[src/rtl/mips_pkg.sv]
// Shared MIPS encodings: opcodes, funct fields, ALU operation classes and
// the 4-bit ALU control codes used between decode and execute.
package mips_pkg;

  localparam logic [5:0] OP_RTYPE = 6'b000000;
  localparam logic [5:0] OP_LW    = 6'b100011;
  localparam logic [5:0] OP_SW    = 6'b101011;
  localparam logic [5:0] OP_ADDI  = 6'b001000;
  localparam logic [5:0] OP_BEQ   = 6'b000100;
  localparam logic [5:0] OP_BNE   = 6'b000101;
  localparam logic [5:0] OP_J     = 6'b000010;

  localparam logic [5:0] F_ADD = 6'b100000;
  localparam logic [5:0] F_SUB = 6'b100010;
  localparam logic [5:0] F_AND = 6'b100100;
  localparam logic [5:0] F_OR  = 6'b100101;
  localparam logic [5:0] F_NOR = 6'b100111;
  localparam logic [5:0] F_SLT = 6'b101010;

  localparam logic [1:0] ALUOP_ADD  = 2'b00;
  localparam logic [1:0] ALUOP_SUB  = 2'b01;
  localparam logic [1:0] ALUOP_FUNC = 2'b10;

  localparam logic [3:0] ALUCTL_AND = 4'b0000;
  localparam logic [3:0] ALUCTL_OR  = 4'b0001;
  localparam logic [3:0] ALUCTL_ADD = 4'b0010;
  localparam logic [3:0] ALUCTL_SUB = 4'b0110;
  localparam logic [3:0] ALUCTL_SLT = 4'b0111;
  localparam logic [3:0] ALUCTL_NOR = 4'b1100;

endpackage

[src/rtl/mips_ctrl_exec_unit_if.sv]
// Decode/execute signal bundle: master drives instruction fields and ALU
// operands, slave returns control decode and ALU results.
interface mips_ctrl_exec_unit_if #(
  parameter int unsigned WIDTH = 32
);
  logic [5:0]       opcode;
  logic [5:0]       func;
  logic             regdst;
  logic             branch_eq;
  logic             branch_ne;
  logic             memread;
  logic             memwrite;
  logic             memtoreg;
  logic [1:0]       aluop;
  logic             regwrite;
  logic             alusrc;
  logic             jump;
  logic [1:0]       ex_aluop;
  logic [5:0]       ex_funct;
  logic [WIDTH-1:0] a;
  logic [WIDTH-1:0] b;
  logic [3:0]       aluctl;
  logic [WIDTH-1:0] alu_out;
  logic             zero;
  logic [WIDTH-1:0] alu_out_q;
  logic             zero_q;

  modport master (
    output opcode, func, ex_aluop, ex_funct, a, b,
    input  regdst, branch_eq, branch_ne, memread, memwrite, memtoreg,
           aluop, regwrite, alusrc, jump, aluctl, alu_out, zero,
           alu_out_q, zero_q
  );

  modport slave (
    input  opcode, func, ex_aluop, ex_funct, a, b,
    output regdst, branch_eq, branch_ne, memread, memwrite, memtoreg,
           aluop, regwrite, alusrc, jump, aluctl, alu_out, zero,
           alu_out_q, zero_q
  );
endinterface

[src/rtl/mips_alu32.sv]
// Combinational ALU with zero flag; unknown control codes yield 0.
module mips_alu32
  import mips_pkg::*;
#(
  parameter int unsigned WIDTH = 32
) (
  input  logic [WIDTH-1:0] a_i,
  input  logic [WIDTH-1:0] b_i,
  input  logic [3:0]       aluctl_i,
  output logic [WIDTH-1:0] alu_out_o,
  output logic             zero_o
);

  always_comb begin
    alu_out_o = '0;
    case (aluctl_i)
      ALUCTL_AND: alu_out_o = a_i & b_i;
      ALUCTL_OR:  alu_out_o = a_i | b_i;
      ALUCTL_ADD: alu_out_o = a_i + b_i;
      ALUCTL_SUB: alu_out_o = a_i - b_i;
      ALUCTL_SLT: alu_out_o = {{(WIDTH-1){1'b0}}, ($signed(a_i) < $signed(b_i))};
      ALUCTL_NOR: alu_out_o = ~(a_i | b_i);
      default:    alu_out_o = '0;
    endcase
  end

  assign zero_o = (alu_out_o == '0);

endmodule

[src/rtl/mips_ctrl_exec_unit.sv]
// ID-stage main control decoder, EX-stage ALU control decoder, ALU and the
// EX/MEM copy of the ALU result and zero flag.
module mips_ctrl_exec_unit
  import mips_pkg::*;
#(
  parameter int unsigned WIDTH = 32
) (
  input  logic                 clk,
  input  logic                 rst_n,
  mips_ctrl_exec_unit_if.slave bus
);

  logic [WIDTH-1:0] alu_out_d;
  logic [WIDTH-1:0] alu_out_q;
  logic             zero_d;
  logic             zero_q;

  // An all-zero word is a NOP, so R-type only when func is nonzero.
  always_comb begin
    bus.regdst    = 1'b0;
    bus.branch_eq = 1'b0;
    bus.branch_ne = 1'b0;
    bus.memread   = 1'b0;
    bus.memwrite  = 1'b0;
    bus.memtoreg  = 1'b0;
    bus.aluop     = ALUOP_ADD;
    bus.regwrite  = 1'b0;
    bus.alusrc    = 1'b0;
    bus.jump      = 1'b0;
    case (bus.opcode)
      OP_RTYPE: begin
        if (bus.func != 6'b000000) begin
          bus.regdst   = 1'b1;
          bus.regwrite = 1'b1;
          bus.aluop    = ALUOP_FUNC;
        end
      end
      OP_LW: begin
        bus.memread  = 1'b1;
        bus.memtoreg = 1'b1;
        bus.alusrc   = 1'b1;
        bus.regwrite = 1'b1;
      end
      OP_SW: begin
        bus.memwrite = 1'b1;
        bus.alusrc   = 1'b1;
      end
      OP_ADDI: begin
        bus.alusrc   = 1'b1;
        bus.regwrite = 1'b1;
      end
      OP_BEQ: begin
        bus.branch_eq = 1'b1;
        bus.aluop     = ALUOP_SUB;
      end
      OP_BNE: begin
        bus.branch_ne = 1'b1;
        bus.aluop     = ALUOP_SUB;
      end
      OP_J:    bus.jump = 1'b1;
      default: ;
    endcase
  end

  always_comb begin
    bus.aluctl = ALUCTL_ADD;
    case (bus.ex_aluop)
      ALUOP_SUB:  bus.aluctl = ALUCTL_SUB;
      ALUOP_FUNC: begin
        case (bus.ex_funct)
          F_ADD:   bus.aluctl = ALUCTL_ADD;
          F_SUB:   bus.aluctl = ALUCTL_SUB;
          F_AND:   bus.aluctl = ALUCTL_AND;
          F_OR:    bus.aluctl = ALUCTL_OR;
          F_NOR:   bus.aluctl = ALUCTL_NOR;
          F_SLT:   bus.aluctl = ALUCTL_SLT;
          default: bus.aluctl = ALUCTL_ADD;
        endcase
      end
      default: bus.aluctl = ALUCTL_ADD;
    endcase
  end

  mips_alu32 #(
    .WIDTH (WIDTH)
  ) u_alu (
    .a_i       (bus.a),
    .b_i       (bus.b),
    .aluctl_i  (bus.aluctl),
    .alu_out_o (alu_out_d),
    .zero_o    (zero_d)
  );

  always_ff @(posedge clk or negedge rst_n) begin
    if (!rst_n) begin
      alu_out_q <= '0;
      zero_q    <= 1'b0;
    end else begin
      alu_out_q <= alu_out_d;
      zero_q    <= zero_d;
    end
  end

  assign bus.alu_out   = alu_out_d;
  assign bus.zero      = zero_d;
  assign bus.alu_out_q = alu_out_q;
  assign bus.zero_q    = zero_q;

endmodule

[src/flat_wrapper.sv]
// flat-port wrapper written by rule: the top's interface ports become plain ports
module mips_ctrl_exec_unit_flat import mips_pkg::*;
#(
  parameter int unsigned WIDTH = 32
)
  (clk, rst_n, bus_opcode, bus_func, bus_ex_aluop, bus_ex_funct, bus_a, bus_b, bus_regdst, bus_branch_eq, bus_branch_ne, bus_memread, bus_memwrite, bus_memtoreg, bus_aluop, bus_regwrite, bus_alusrc, bus_jump, bus_aluctl, bus_alu_out, bus_zero, bus_alu_out_q, bus_zero_q);
  mips_ctrl_exec_unit_if #(.WIDTH(WIDTH)) bus_i ();
  input  logic clk;
  input  logic rst_n;
  input wire logic [$bits(bus_i.opcode)-1:0] bus_opcode;
  input wire logic [$bits(bus_i.func)-1:0] bus_func;
  input wire logic [$bits(bus_i.ex_aluop)-1:0] bus_ex_aluop;
  input wire logic [$bits(bus_i.ex_funct)-1:0] bus_ex_funct;
  input wire logic [$bits(bus_i.a)-1:0] bus_a;
  input wire logic [$bits(bus_i.b)-1:0] bus_b;
  output wire logic [$bits(bus_i.regdst)-1:0] bus_regdst;
  output wire logic [$bits(bus_i.branch_eq)-1:0] bus_branch_eq;
  output wire logic [$bits(bus_i.branch_ne)-1:0] bus_branch_ne;
  output wire logic [$bits(bus_i.memread)-1:0] bus_memread;
  output wire logic [$bits(bus_i.memwrite)-1:0] bus_memwrite;
  output wire logic [$bits(bus_i.memtoreg)-1:0] bus_memtoreg;
  output wire logic [$bits(bus_i.aluop)-1:0] bus_aluop;
  output wire logic [$bits(bus_i.regwrite)-1:0] bus_regwrite;
  output wire logic [$bits(bus_i.alusrc)-1:0] bus_alusrc;
  output wire logic [$bits(bus_i.jump)-1:0] bus_jump;
  output wire logic [$bits(bus_i.aluctl)-1:0] bus_aluctl;
  output wire logic [$bits(bus_i.alu_out)-1:0] bus_alu_out;
  output wire logic [$bits(bus_i.zero)-1:0] bus_zero;
  output wire logic [$bits(bus_i.alu_out_q)-1:0] bus_alu_out_q;
  output wire logic [$bits(bus_i.zero_q)-1:0] bus_zero_q;
  assign bus_i.opcode = bus_opcode;
  assign bus_i.func = bus_func;
  assign bus_i.ex_aluop = bus_ex_aluop;
  assign bus_i.ex_funct = bus_ex_funct;
  assign bus_i.a = bus_a;
  assign bus_i.b = bus_b;
  assign bus_regdst = bus_i.regdst;
  assign bus_branch_eq = bus_i.branch_eq;
  assign bus_branch_ne = bus_i.branch_ne;
  assign bus_memread = bus_i.memread;
  assign bus_memwrite = bus_i.memwrite;
  assign bus_memtoreg = bus_i.memtoreg;
  assign bus_aluop = bus_i.aluop;
  assign bus_regwrite = bus_i.regwrite;
  assign bus_alusrc = bus_i.alusrc;
  assign bus_jump = bus_i.jump;
  assign bus_aluctl = bus_i.aluctl;
  assign bus_alu_out = bus_i.alu_out;
  assign bus_zero = bus_i.zero;
  assign bus_alu_out_q = bus_i.alu_out_q;
  assign bus_zero_q = bus_i.zero_q;
  mips_ctrl_exec_unit #(.WIDTH(WIDTH)) u_core (.clk(clk), .rst_n(rst_n), .bus(bus_i));
endmodule
[config.mk]
export PLATFORM = asap7
export DESIGN_NAME = mips_ctrl_exec_unit_flat
export DESIGN_NICKNAME = d
export VERILOG_FILES = /design/src/rtl/mips_pkg.sv /design/src/rtl/mips_ctrl_exec_unit_if.sv /design/src/rtl/mips_alu32.sv /design/src/rtl/mips_ctrl_exec_unit.sv /design/src/flat_wrapper.sv
export SDC_FILE = /design/constraint.sdc
export NUM_CORES = 1
export LEC_CHECK = 0
export BUFFER_PORTS_ARGS = -buffer_cell BUFx2_ASAP7_75t_R
export CAP_MARGIN = 15
export CORE_MARGIN = 2
export CORE_UTILIZATION = 50
export CORNER = TC
export DETAILED_ROUTE_END_ITERATION = 16
export PLACE_DENSITY = 0.81
export SLEW_MARGIN = 15
export SYNTH_ARGS = -nofsm -noshare
export SYNTH_HDL_FRONTEND = slang
export SYNTH_HIERARCHICAL = 1
export SYNTH_MINIMUM_KEEP_SIZE = 0
export SYNTH_SLANG_ARGS = --single-unit
[constraint.sdc]
# times in ps, capacitances in fF
create_clock -name clk -period 830 [get_ports clk]
set_clock_uncertainty 20 [all_clocks]
set_input_delay 207.5 -clock clk [delete_from_list [all_inputs] [get_ports clk]]
set_output_delay 207.5 -clock clk [all_outputs]
set_load 1 [all_outputs]
# Word level (Yosys, flattened, before mapping)

Index checks and enable logic that the tools add are counted.

Add/sub/neg operators: 2
Order comparisons: 1
Equal/unequal tests: 18
Mux-type cells: 14
Bitwise gates (word level): 3
Reduce and logical (&&, ||, !) cells: 7

Operator list:

| kind                 | number |
|---|---|
| $pmux W32 S6         | 1 |
| $eq A6 B6 Y1 const B | 7 |
| $add A32 B32 Y32     | 1 |
| $and A32 B32 Y32     | 1 |
| $logic_not A32 Y1    | 1 |
| $lt A32 B32 Y1       | 1 |
| $not A32 Y32         | 1 |
| $or A32 B32 Y32      | 1 |
| $sub A32 B32 Y32     | 1 |
| $pmux W4 S5          | 1 |
| $eq A6 B3 Y1 const B | 2 |
| $eq A4 B3 Y1 const B | 2 |
| $mux W1              | 8 |
| $pmux W4 S2          | 1 |
| $eq A6 B2 Y1 const B | 1 |
| $eq A6 B4 Y1 const B | 1 |
| $logic_not A6 Y1     | 1 |
| $reduce_bool A6 Y1   | 1 |
| $eq A4 B1 Y1 const B | 1 |
| $eq A4 B2 Y1 const B | 1 |
| $eq A4 B4 Y1 const B | 1 |
| $logic_not A4 Y1     | 1 |
| $pmux W2 S2          | 1 |
| $reduce_or A2 Y1     | 2 |
| other kinds (5)      | 5 |

Register bits: 33
Input bits: 86
Output and inout port bits: 81
Word-level logic and storage cells: 47

# Logic depth before layout (Yosys ltp)

Gate-level depths: netlist of run 1.

Depth in word-level cells: 6
Gate-level depth with buffers: 16
Gate-level depth less buffers: 15

# Modules after synthesis

The synthesis of run 1 kept the hierarchy.

By module, submodules not included:

| module              | instances | cells each | area an instance (µm²) | seq. area each (µm²) |
|---|---|---|---|---|
| mips_alu32          | 1         | 940        | 99.494                 | 0.000 |
| mips_ctrl_exec_unit | 1         | 112        | 17.788                 | 12.510 |

# Worst setup path after synthesis of run 1

Ideal clock, no wire load.

Path type: input port to output port
From: input bus_ex_funct[4]
To: output bus_zero
Arrival: 664.4 ps
Required time: 602.5 ps
Slack: -61.9 ps
Stages on the path: 15
Path buffers: 3
Path through: INVx1 AND4x1 AND4x1 BUFx2 OR3x1 BUFx2 OR2x2 BUFx2 OA222x2 AND3x1 AO22x1 AND5x2 AND5x2 AND5x2 AND2x4

Longest elaborated chain between the ends: 6
Elaborated cells on any way between the ends: 15

RTL lines:

| item                                       | line                      | RTL |
|---|---|---|
| start, declared                            | flat_wrapper.sv:13        | `input wire logic [$bits(bus_i.ex_funct)-1:0] bus_ex_funct;` |
| $eq A6 B6 Y1                               | mips_ctrl_exec_unit.sv:70 | `case (bus.ex_funct)` |
| $pmux W4 S5 (*)                            | mips_ctrl_exec_unit.sv:70 |  |
| $pmux W4 S2 (*)                            | mips_ctrl_exec_unit.sv:67 | `case (bus.ex_aluop)` |
| net bus_aluctl[3]                          | flat_wrapper.sv:26        | `output wire logic [$bits(bus_i.aluctl)-1:0] bus_aluctl;` |
| $eq A4 B4 Y1, or another cell as far along | mips_alu32.sv:16          | `case (aluctl_i)` |
| $pmux W32 S6 (*)                           | mips_alu32.sv:16          |  |
| $logic_not A32 Y1 (*)                      | mips_alu32.sv:27          | `assign zero_o = (alu_out_o == '0);` |
| end, declared                              | flat_wrapper.sv:28        | `output wire logic [$bits(bus_i.zero)-1:0] bus_zero;` |

Mark *: on every way through the listed nets, which the timed path passes. The rest lies on a longest branch.

# Worst setup path in the final report of run 1

From: input bus_ex_funct[2]
To: output bus_zero

Longest elaborated chain between the ends: 6
Elaborated cells on any way between the ends: 15

RTL lines:

| item                                       | line |
|---|---|
| $eq A6 B6 Y1                               | mips_ctrl_exec_unit.sv:70 |
| $pmux W4 S5 (*)                            | mips_ctrl_exec_unit.sv:70 |
| $pmux W4 S2 (*)                            | mips_ctrl_exec_unit.sv:67 |
| $eq A4 B4 Y1, or another cell as far along | mips_alu32.sv:16 |
| $pmux W32 S6 (*)                           | mips_alu32.sv:16 |
| $logic_not A32 Y1 (*)                      | mips_alu32.sv:27 |

Every way passes the cells marked *; elsewhere a longest branch is shown, timed or not.

==> impl_metrics.toml, run 1 <==
[run_status]
status = "complete, but fails checks"
violations = "setup timing"

[global_routing]
grt_pass1_vias = 10400
overflow = 0
grt_use_total = 0.109
grt_max_degree = 34
grt_pass1_wl_um = 5290

[floorplan]
dieArea_um2 = 373
rows = 56
fp.dieH_um = 19.3
initial_core_util = 0.509
num_io_pins = 167
die_x_um = 19.3
core_um2 = 230

[power_and_ir_drop]
swShare = 0.413
combPwrFrac = 0.750
internal-power_uw = 201
sequentialPowerShare = 0.161
powerDensity_nw_per_um2 = 2250
p_leak_uw = 0.128
vdd_drop_max_mv = 1.32
power.total_uw = 343
switchingPower_uw = 142
power_frac_clock = 0.089

[sta]
final-setup-viol-count = 1
maxSlewHeadroom = 0.566
tns_ps = -42.0
post-route-min-period_ps = 872
rsz0062_at_grt = "yes"
period_share = 1.05
tightest_slew_ps = 139
hold_ws_ps = 155
final-hold-violation-count = 0
drv_slew = 0
max_freq_mhz = 1150
fin_ws_ps = -42.0

[layout]
diodes = 0
final_util = 0.661
fin_nets = 1509
final_area_um2 = 152
final_cell_mix = "BUFx3, BUFx2, INVx1, AND2x2, AO21x1"
area_delta_synth_final_pct = 29.8
drive_gt1_frac = 0.546
final_common_cell = "BUFx3"

[cts]
cts.sinks = 33
cts_tree = "done"
ctsHoldBuffers = 0
cts_made_buffers = 5
path_clk_slew_ps = 20
clockBufferDepth = 2
cts.htree.levels = 2
cts-root-buf = "BUFx4"

[min_path]
worstHoldPathType = "in -> async"

[critical_path]
crit_path_max_fanout = 4
crit_path_max_incr_delay_ps = 44
cp_cell_sequence = "BUFx2 > AND2x2 > AO21x1 > AO32x2 > NOR2x2 > AND2x2 > OA211x2 > AO221x1 > OR4x2 > OR4x1 > NOR3x1 > AND5x2 > AND5x2 > AND5x2 > AND2x4 > BUFx6f"
start_kind = "input pin"
path_class = "in -> out"
critPathMostFrequentCell = "AND5x2"
slowest_stage = "OR4x2"
crit_path_end_kind = "output pin"
critPathArrivalTime_ps = 645
cp.required_ps = 603

[route]
wl_um = 3560
viasPerCell = 7.58
vias = 11600
drtPass1Iterations = 4
wl_per_cell_um = 2.32
drt_iter0_drc = 358
ant_nets = 0
drcViolationCount = 0

[yosys]
syn-instance-count = 1052
async_flop_share = 1.00
synthFlopType = "DFFASRHQNx1"
syn_area_um2 = 117
synthAdderAreaFrac = 0.0583
synth_seq_cells = 33
yosysUniqueCellTypes = 50
syn_area_per_cell_um2 = 0.111
synth_compound_area_frac = 0.320
synth_comb_area_leader = "compound AO/OA/AOI/OAI gates"
synthSimpleGateAreaFrac = 0.300
yosys_warnings = 34
yosysSeqAreaShare = 0.107
synthXorXnorAreaFrac = 0.114

[placement]
dpl-instance-area_um2 = 149
io_buffers = 166
place_congestion = 0.647
detailed_place_hpwl_um = 3110

[flow_run]
drv_cap = 0
==> power groups by stage <==
stage,Sequential [uW],Combinational [uW],Clock (uW)
final,55.4,257,30.4
after global routing,55.8,266,32.4
after CTS,55.5,253,30.7
after detailed placement,56.6,251,0
after global placement,56.3,248,0
after floorplan,56.2,164,0
==> state kept, by name (all words and copies together) (netlist names) <==
register	count
u_core/bus.alu_out_q	32
u_core/bus.zero_q	1
==> path summary, 6_finish.rpt <==
check                                start                                 end  slack (ps)  depth (start not counted)
max in group asynchronous            rst_n  u_core/bus.alu_out_q[23]$_DFF_PN0_         604                          1
worst max-delay path       bus_ex_funct[2]                            bus_zero         -42                         16
min in group clk                 bus_a[15]  u_core/bus.alu_out_q[15]$_DFF_PN0_         193                          4
worst min-delay path                 rst_n   u_core/bus.alu_out_q[9]$_DFF_PN0_         155                          1
==> worst max-delay path: cells and delay by family <==
family	cells	cell delay [ps]
buffers and inverters	2	34
AO/OA/AOI/OAI	4	120
AND/OR/NAND/NOR	10	281
==> final cells by class <==
type	count	area, um^2
Fill cell	1207	78.0
Timing Repair Buffer	402	34.6
Inverter	143	6.44
Tap cell	112	3.27
Sequential cell	33	12.5
Multi-Input combinational cell	803	93.2
Tie cell	33	1.44
Clock buffer	6	0.685
Clock inverter	1	0.0875
==> metrics by stage <==
stage	worst slack (ps)	std cells
after floorplan	-25.2	1084
after global placement	-60.5	1513
after detailed placement	-63.4	1513
after CTS	-46.7	1522
after global routing	-49.5	1533
final	-42.0	1533
==> cell families after synthesis <==
family / count (synthesis)
compound gates: 295
fa+ha+maj: 51
other cells: 1
flops: 33
buf+inv: 215
simple gates: 374
xor+xnor: 83
==> what timing repair did <==
action                                  CTS  global route
gates cloned                              0             1
endpoints found under the setup margin    4             5
pin swaps                                23            27
setup buffers                             2            10
gates resized for setup                  25             9
==> synth_stat cells (3+ instances only) <==
cell	number	share of area
AOI221x1	15	0.026
AOI21x1	28	0.028
AO31x2	12	0.024
NAND2x1	57	0.043
DFFASRHQNx1	33	0.11
AND4x1	26	0.023
AO22x1	5	0.0056
OR2x2	23	0.017
OAI22x1	4	0.0050
AO221x1	14	0.017
AND5x1	5	0.0050
INVx1	142	0.053
OR3x1	30	0.022
AO222x2	3	0.0045
OA31x2	6	0.011
XNOR2x1	3	0.0045
OR4x1	24	0.021
AND3x1	44	0.033
AND5x2	4	0.0099
BUFx3	9	0.0067
AO21x1	85	0.063
NAND3x1	6	0.0082
AOI22x1	8	0.0099
OA21x2	30	0.026
MAJx2	49	0.055
XNOR2x2	51	0.070
AND2x2	110	0.082
OA211x2	19	0.019
AOI211x1	14	0.021
NOR2x1	38	0.028
AO211x2	4	0.0080
OAI21x1	14	0.014
AO32x1	26	0.026
XOR2x2	29	0.040
BUFx2	59	0.037
==> per-layer routing <==
metal | global-route usage | routed length [um] | vias to the layer above
M1 | - | - | 4405
M2 | 0.252 | 1230 | 6104
M3 | 0.217 | 1640 | 984
M4 | 0.0315 | 550 | 115
M5 | 0.0269 | 131 | 6
M6 | 0 | 9 | 0
M7 | 0 | 0 | -
(Power assumes the default switching activity.)
==> inputs of run 2 (changes only) <==
Settings changed: ABC_AREA from default to 0, BUFFER_PORTS_ARGS -buffer_cell BUFx2_ASAP7_75t_R to default, DONT_BUFFER_PORTS from default to 1, PLACE_DENSITY 0.81 to 0.74, RECOVER_POWER from default to 25.
==> run 2 against run 1 <==
  * The run still ends with setup timing unresolved
  * First-iteration DRC count down 33%
  * Worst hold slack worse by 47 ps
  * Critical path depth down 2
  * Clock power down 3%
  * Core utilization down 12 points
  * Global-route usage down 0.45 points
  * Clock-buffer cell count up 1
  * Via count down 12%
  * Non-clock buffer count down 319
  * Combinational power down 27%
  * Cell count down 21%
  * Sequential share of layout area up 1.8 points
==> impl_metrics.toml, run 2 (same netlist as run 1, synthesis figures left out) <==
[cts]
cts.sinks = 33
ctsHoldBuffers = 0
cts.htree.levels = 2
cts-root-buf = "BUFx4"
clockBufferDepth = 2
cts_tree = "done"
path_clk_slew_ps = 19
cts_made_buffers = 5

[sta]
fin_ws_ps = -16.7
max_freq_mhz = 1180
hold_ws_ps = 108
tightest_slew_ps = 75.3
drv_slew = 0
final-hold-violation-count = 0
maxSlewHeadroom = 0.765
period_share = 1.02
rsz0062_at_grt = "yes"
post-route-min-period_ps = 847
final-setup-viol-count = 1

[placement]
io_buffers = 0
detailed_place_hpwl_um = 2900
place_congestion = 0.676
place_worst_setup_slack_ps = -21.4

[route]
wl_um = 3380
vias = 10200
viasPerCell = 8.41
drtPass1Iterations = 4
wl_per_cell_um = 2.78
ant_nets = 0
drt_iter0_drc = 239
drcViolationCount = 0

[layout]
diodes = 0
final_common_cell = "INVx1"
final_cell_mix = "INVx1, AND2x2, AO21x1, BUFx3, NAND2x1"
final_util = 0.544
top_regs = "u_core/bus.alu_out_q: 32 flops, u_core/bus.zero_q: 1 flops"
drive_gt1_frac = 0.407
area_delta_synth_final_pct = 6.85
nFillCells = 1226
fin_nets = 1190
largest_reg_flops = 32
max_flop_register = "u_core/bus.alu_out_q"

[critical_path]
crit_path_max_incr_delay_ps = 48
cp.required_ps = 603
crit_path_end_kind = "output pin"
path_class = "in -> out"
crit_path_max_fanout = 4
critPathArrivalTime_ps = 619
slowest_stage = "AND4x2"
critPathMostFrequentCell = "AND5x2"
cp_cell_sequence = "INVx5 > AND4x1 > AND4x2 > NOR2x2 > AND2x4 > OA211x2 > AO221x1 > OR4x2 > OR4x1 > NOR3x1 > AND5x2 > AND5x2 > AND5x2 > AND2x4"
start_kind = "input pin"

[floorplan]
initial_core_util = 0.509
die_x_um = 19.3
fp.dieH_um = 19.3
num_io_pins = 167
core_um2 = 230
dieArea_um2 = 373
rows = 56

[global_routing]
grt_use_total = 0.104
grt_max_degree = 34
grt_pass1_wl_um = 4960
grt_pass1_vias = 8907
overflow = 0

[run_status]
violations = "setup timing"
status = "complete, but fails checks"

[min_path]
worstHoldPathType = "in -> async"

[power_and_ir_drop]
powerDensity_nw_per_um2 = 2180
vdd_drop_max_mv = 1.12
p_leak_uw = 0.0959

[flow_run]
drv_cap = 0
==> run 2: cell types whose count changed in the layout (fill, tap and decap cells not counted), moves of 2 or more <==
cell	before	now
INVx2	4	2
BUFx3	216	72
INVx4	2	0
BUFx2	161	1
AND4x1	23	25
AND4x2	3	1
BUFx6f	21	11
INVx1	136	139
BUFx12f	3	0
==> run 2: per-stage QoR <==
step | std cells | total power [uW] | TNS, ps | instance area (um^2)
2_1_floorplan | 1084 | 220 | -25.2 | 119
3_3_place_gp | 1203 | 241 | -17.6 | 124
3_5_place_dp | 1203 | 243 | -21.4 | 124
4_1_cts | 1212 | 272 | -20.5 | 125
5_1_grt | 1214 | 284 | -24.4 | 125
6_report | 1214 | 273 | -16.7 | 125
==> run 2: critical path, delay by kind of cell <==
family	cells	cell delay (ps)
and+or+nand+nor	11	341
buffers and inverters	1	3
AOI/OAI and AO/OA	2	65
==> run 2: power by group <==
| group | total, uW | internal, uW | leakage, uW | switching (uW) |
|---|---|---|---|---|
| Sequential | 55.4 | 52.8 | 0.00587 | 2.63 |
| Combinational | 188 | 90.8 | 0.0892 | 97.2 |
| Clock | 29.5 | 16.0 | 0.000904 | 13.5 |
| Total | 273 | 160 | 0.0959 | 113 |
==> run 2: per-layer routing <==
layer	up-vias	GRT usage	wire [um]
M6	0	0	1
M1	3768	-	-
M7	-	0	0
M5	2	0.0230	130
M3	857	0.200	1480
M4	109	0.0587	655
M2	5479	0.228	1110
==> run 2: timing repair <==
item,4_1_cts,5_1_grt
pin swaps,8,9
gates cloned,0,0
endpoints found under the setup margin,1,1
setup buffers,2,2
resized for setup,4,2
==> run 2: how the worst max path moves through the flow <==
stage / start / end / slack [ps]
after floorplan: bus_ex_aluop[0] / bus_zero / -25
after global placement: bus_ex_aluop[0] / bus_zero / -18
after detailed placement: bus_ex_aluop[0] / bus_zero / -21
after CTS: bus_ex_funct[4] / bus_zero / -20
after global routing: bus_ex_aluop[0] / bus_zero / -24
final: bus_ex_aluop[0] / bus_zero / -17
==> run 2: cell type report <==
cell class                      count  area, um^2  share of cell area
Tie cell                           33        1.44              0.0115
Inverter                          143        6.40              0.0511
Multi-Input combinational cell    803        93.0               0.742
Tap cell                          112        3.27              0.0261
Timing Repair Buffer               83        7.90              0.0631
Clock buffer                        7       0.758             0.00605
Sequential cell                    33        12.5              0.0998
==> inputs of run 3 (changes only) <==
Settings changed: SETUP_SLACK_MARGIN from default to 30.0.
==> run 3 against run 2 <==
  * The run still ends with setup timing unresolved
  * Die area did not move
  * Non-clock buffer count did not move
  * Wire length barely moved
  * Clock-buffer cell count did not move
  * Critical path type unchanged
  * Critical endpoint unchanged
==> impl_metrics.toml, run 3 (same netlist as run 1, synthesis figures left out) <==
[run_status]
status = "complete, but fails checks"
violations = "setup timing"

[critical_path]
path_class = "in -> out"
critPathArrivalTime_ps = 618
crit_path_max_fanout = 4
crit_path_end_kind = "output pin"
cp.required_ps = 603
startpoint = "bus_ex_aluop[0]"
start_kind = "input pin"

[power_and_ir_drop]
p_leak_uw = 0.0960
power.total_uw = 273
vdd_drop_max_mv = 1.12
powerDensity_nw_per_um2 = 2180

[floorplan]
initial_core_util = 0.509
die_x_um = 19.3
core_um2 = 230
num_io_pins = 167
rows = 56
fp.dieH_um = 19.3
dieArea_um2 = 373

[cts]
cts.htree.levels = 2
clockBufferDepth = 2
cts_tree = "done"
ctsHoldBuffers = 0
cts_made_buffers = 5
cts.sinks = 33
path_clk_slew_ps = 19
cts-root-buf = "BUFx4"

[global_routing]
gr-usage-m2 = 0.228
grt_max_degree = 34
globalRoute.busiestLayer = "M2"
grt_pass1_vias = 8907
grt_use_total = 0.104
use_m3 = 0.200
overflow = 0
grt_pass1_wl_um = 4960
m4_usage = 0.0587

[route]
dr_wl_m4_um = 666
ant_nets = 0
wl_um = 3380
wl_m3_um = 1490
viasPerCell = 8.40
drcViolationCount = 0
m2_length_um = 1100
drt_iter0_drc = 267
vias = 10200
drtPass1Iterations = 4
wl_per_cell_um = 2.79

[sta]
maxSlewHeadroom = 0.764
final-setup-viol-count = 1
max_freq_mhz = 1180
drv_slew = 0
rsz0062_at_grt = "yes"
final-hold-violation-count = 0
hold_ws_ps = 108
period_share = 1.02
tightest_slew_ps = 75.6
post-route-min-period_ps = 846
fin_ws_ps = -15.9

[layout]
final_common_cell = "INVx1"
max_flop_register = "u_core/bus.alu_out_q"
area_delta_synth_final_pct = 6.87
final_cell_mix = "INVx1, AND2x2, AO21x1, BUFx3, NAND2x1"
fin_nets = 1190
drive_gt1_frac = 0.408
top_regs = "u_core/bus.alu_out_q: 32 flops, u_core/bus.zero_q: 1 flops"
fin_cells = 1214
diodes = 0
nFillCells = 1226
largest_reg_flops = 32
final_area_um2 = 125

[placement]
placedCellCount = 1203
place_worst_setup_slack_ps = -21.4
place_congestion = 0.676
detailed_place_hpwl_um = 2900
io_buffers = 0
dpl-instance-area_um2 = 124

[min_path]
worstHoldPathType = "in -> async"

[flow_run]
drv_cap = 0
## run 3: cell types whose count changed in the layout (fill, tap and decap cells not counted)
cell,before,now
INVx2,2,4
INVx1,139,137
## run 3: repair_timing
action,4_1_cts,5_1_grt
hold endpoints to repair,0,0
setup buffers,2,2
pin swaps,8,10
endpoints found under the setup margin,1,4
gates resized for setup,4,4
## run 3: through the flow
stage	util	TNS (ps)
finish	0.544	-15.9
global route	0.544	-24.4
CTS	0.543	-20.5
detailed placement	0.538	-21.4
global placement	0.538	-17.6
floorplan	-	-25.2
## run 3: critical path, cell delays in order
cell	delay (ps)
INVx5	3
AND4x1	34
AND4x2	48
NOR2x2	15
AND2x4	21
OA211x2	34
AO221x1	32
OR4x2	45
OR4x1	39
NOR3x1	15
AND5x2	34
AND5x2	34
AND5x2	33
AND2x4	21
## run 3: how the worst max path moves through the flow
stage / endpoint / cells past startpoint / slack [ps]
5_1_grt: bus_zero / 14 / -24
2_1_floorplan: bus_zero / 15 / -25
3_5_place_dp: bus_zero / 14 / -21
4_1_cts: bus_zero / 14 / -20
3_3_place_gp: bus_zero / 14 / -18
6_report: bus_zero / 14 / -16
## run 3: cell type report
type	count	area (um^2)	share of cell area
sequential	33	12.5	0.0998
tie	33	1.44	0.0115
timing repair buffer	83	7.90	0.0630
tap	112	3.27	0.0261
multi-input combinational	803	93.0	0.742
clock buffer	7	0.758	0.00605
inverter	143	6.43	0.0513
## run 3: where the power goes
part	internal, uW	switching [uW]	total [uW]
sequential	52.8	2.64	55.4
combinational	90.8	97.3	188
clock	16.0	13.5	29.6
## run 3: routing by layer
metal  vias up  part of all wire
M1        3767                 -
M2        5431              0.33
M3         896              0.44
M4         106              0.20
M5           2             0.038
M6           0                 0
M7           -                 0
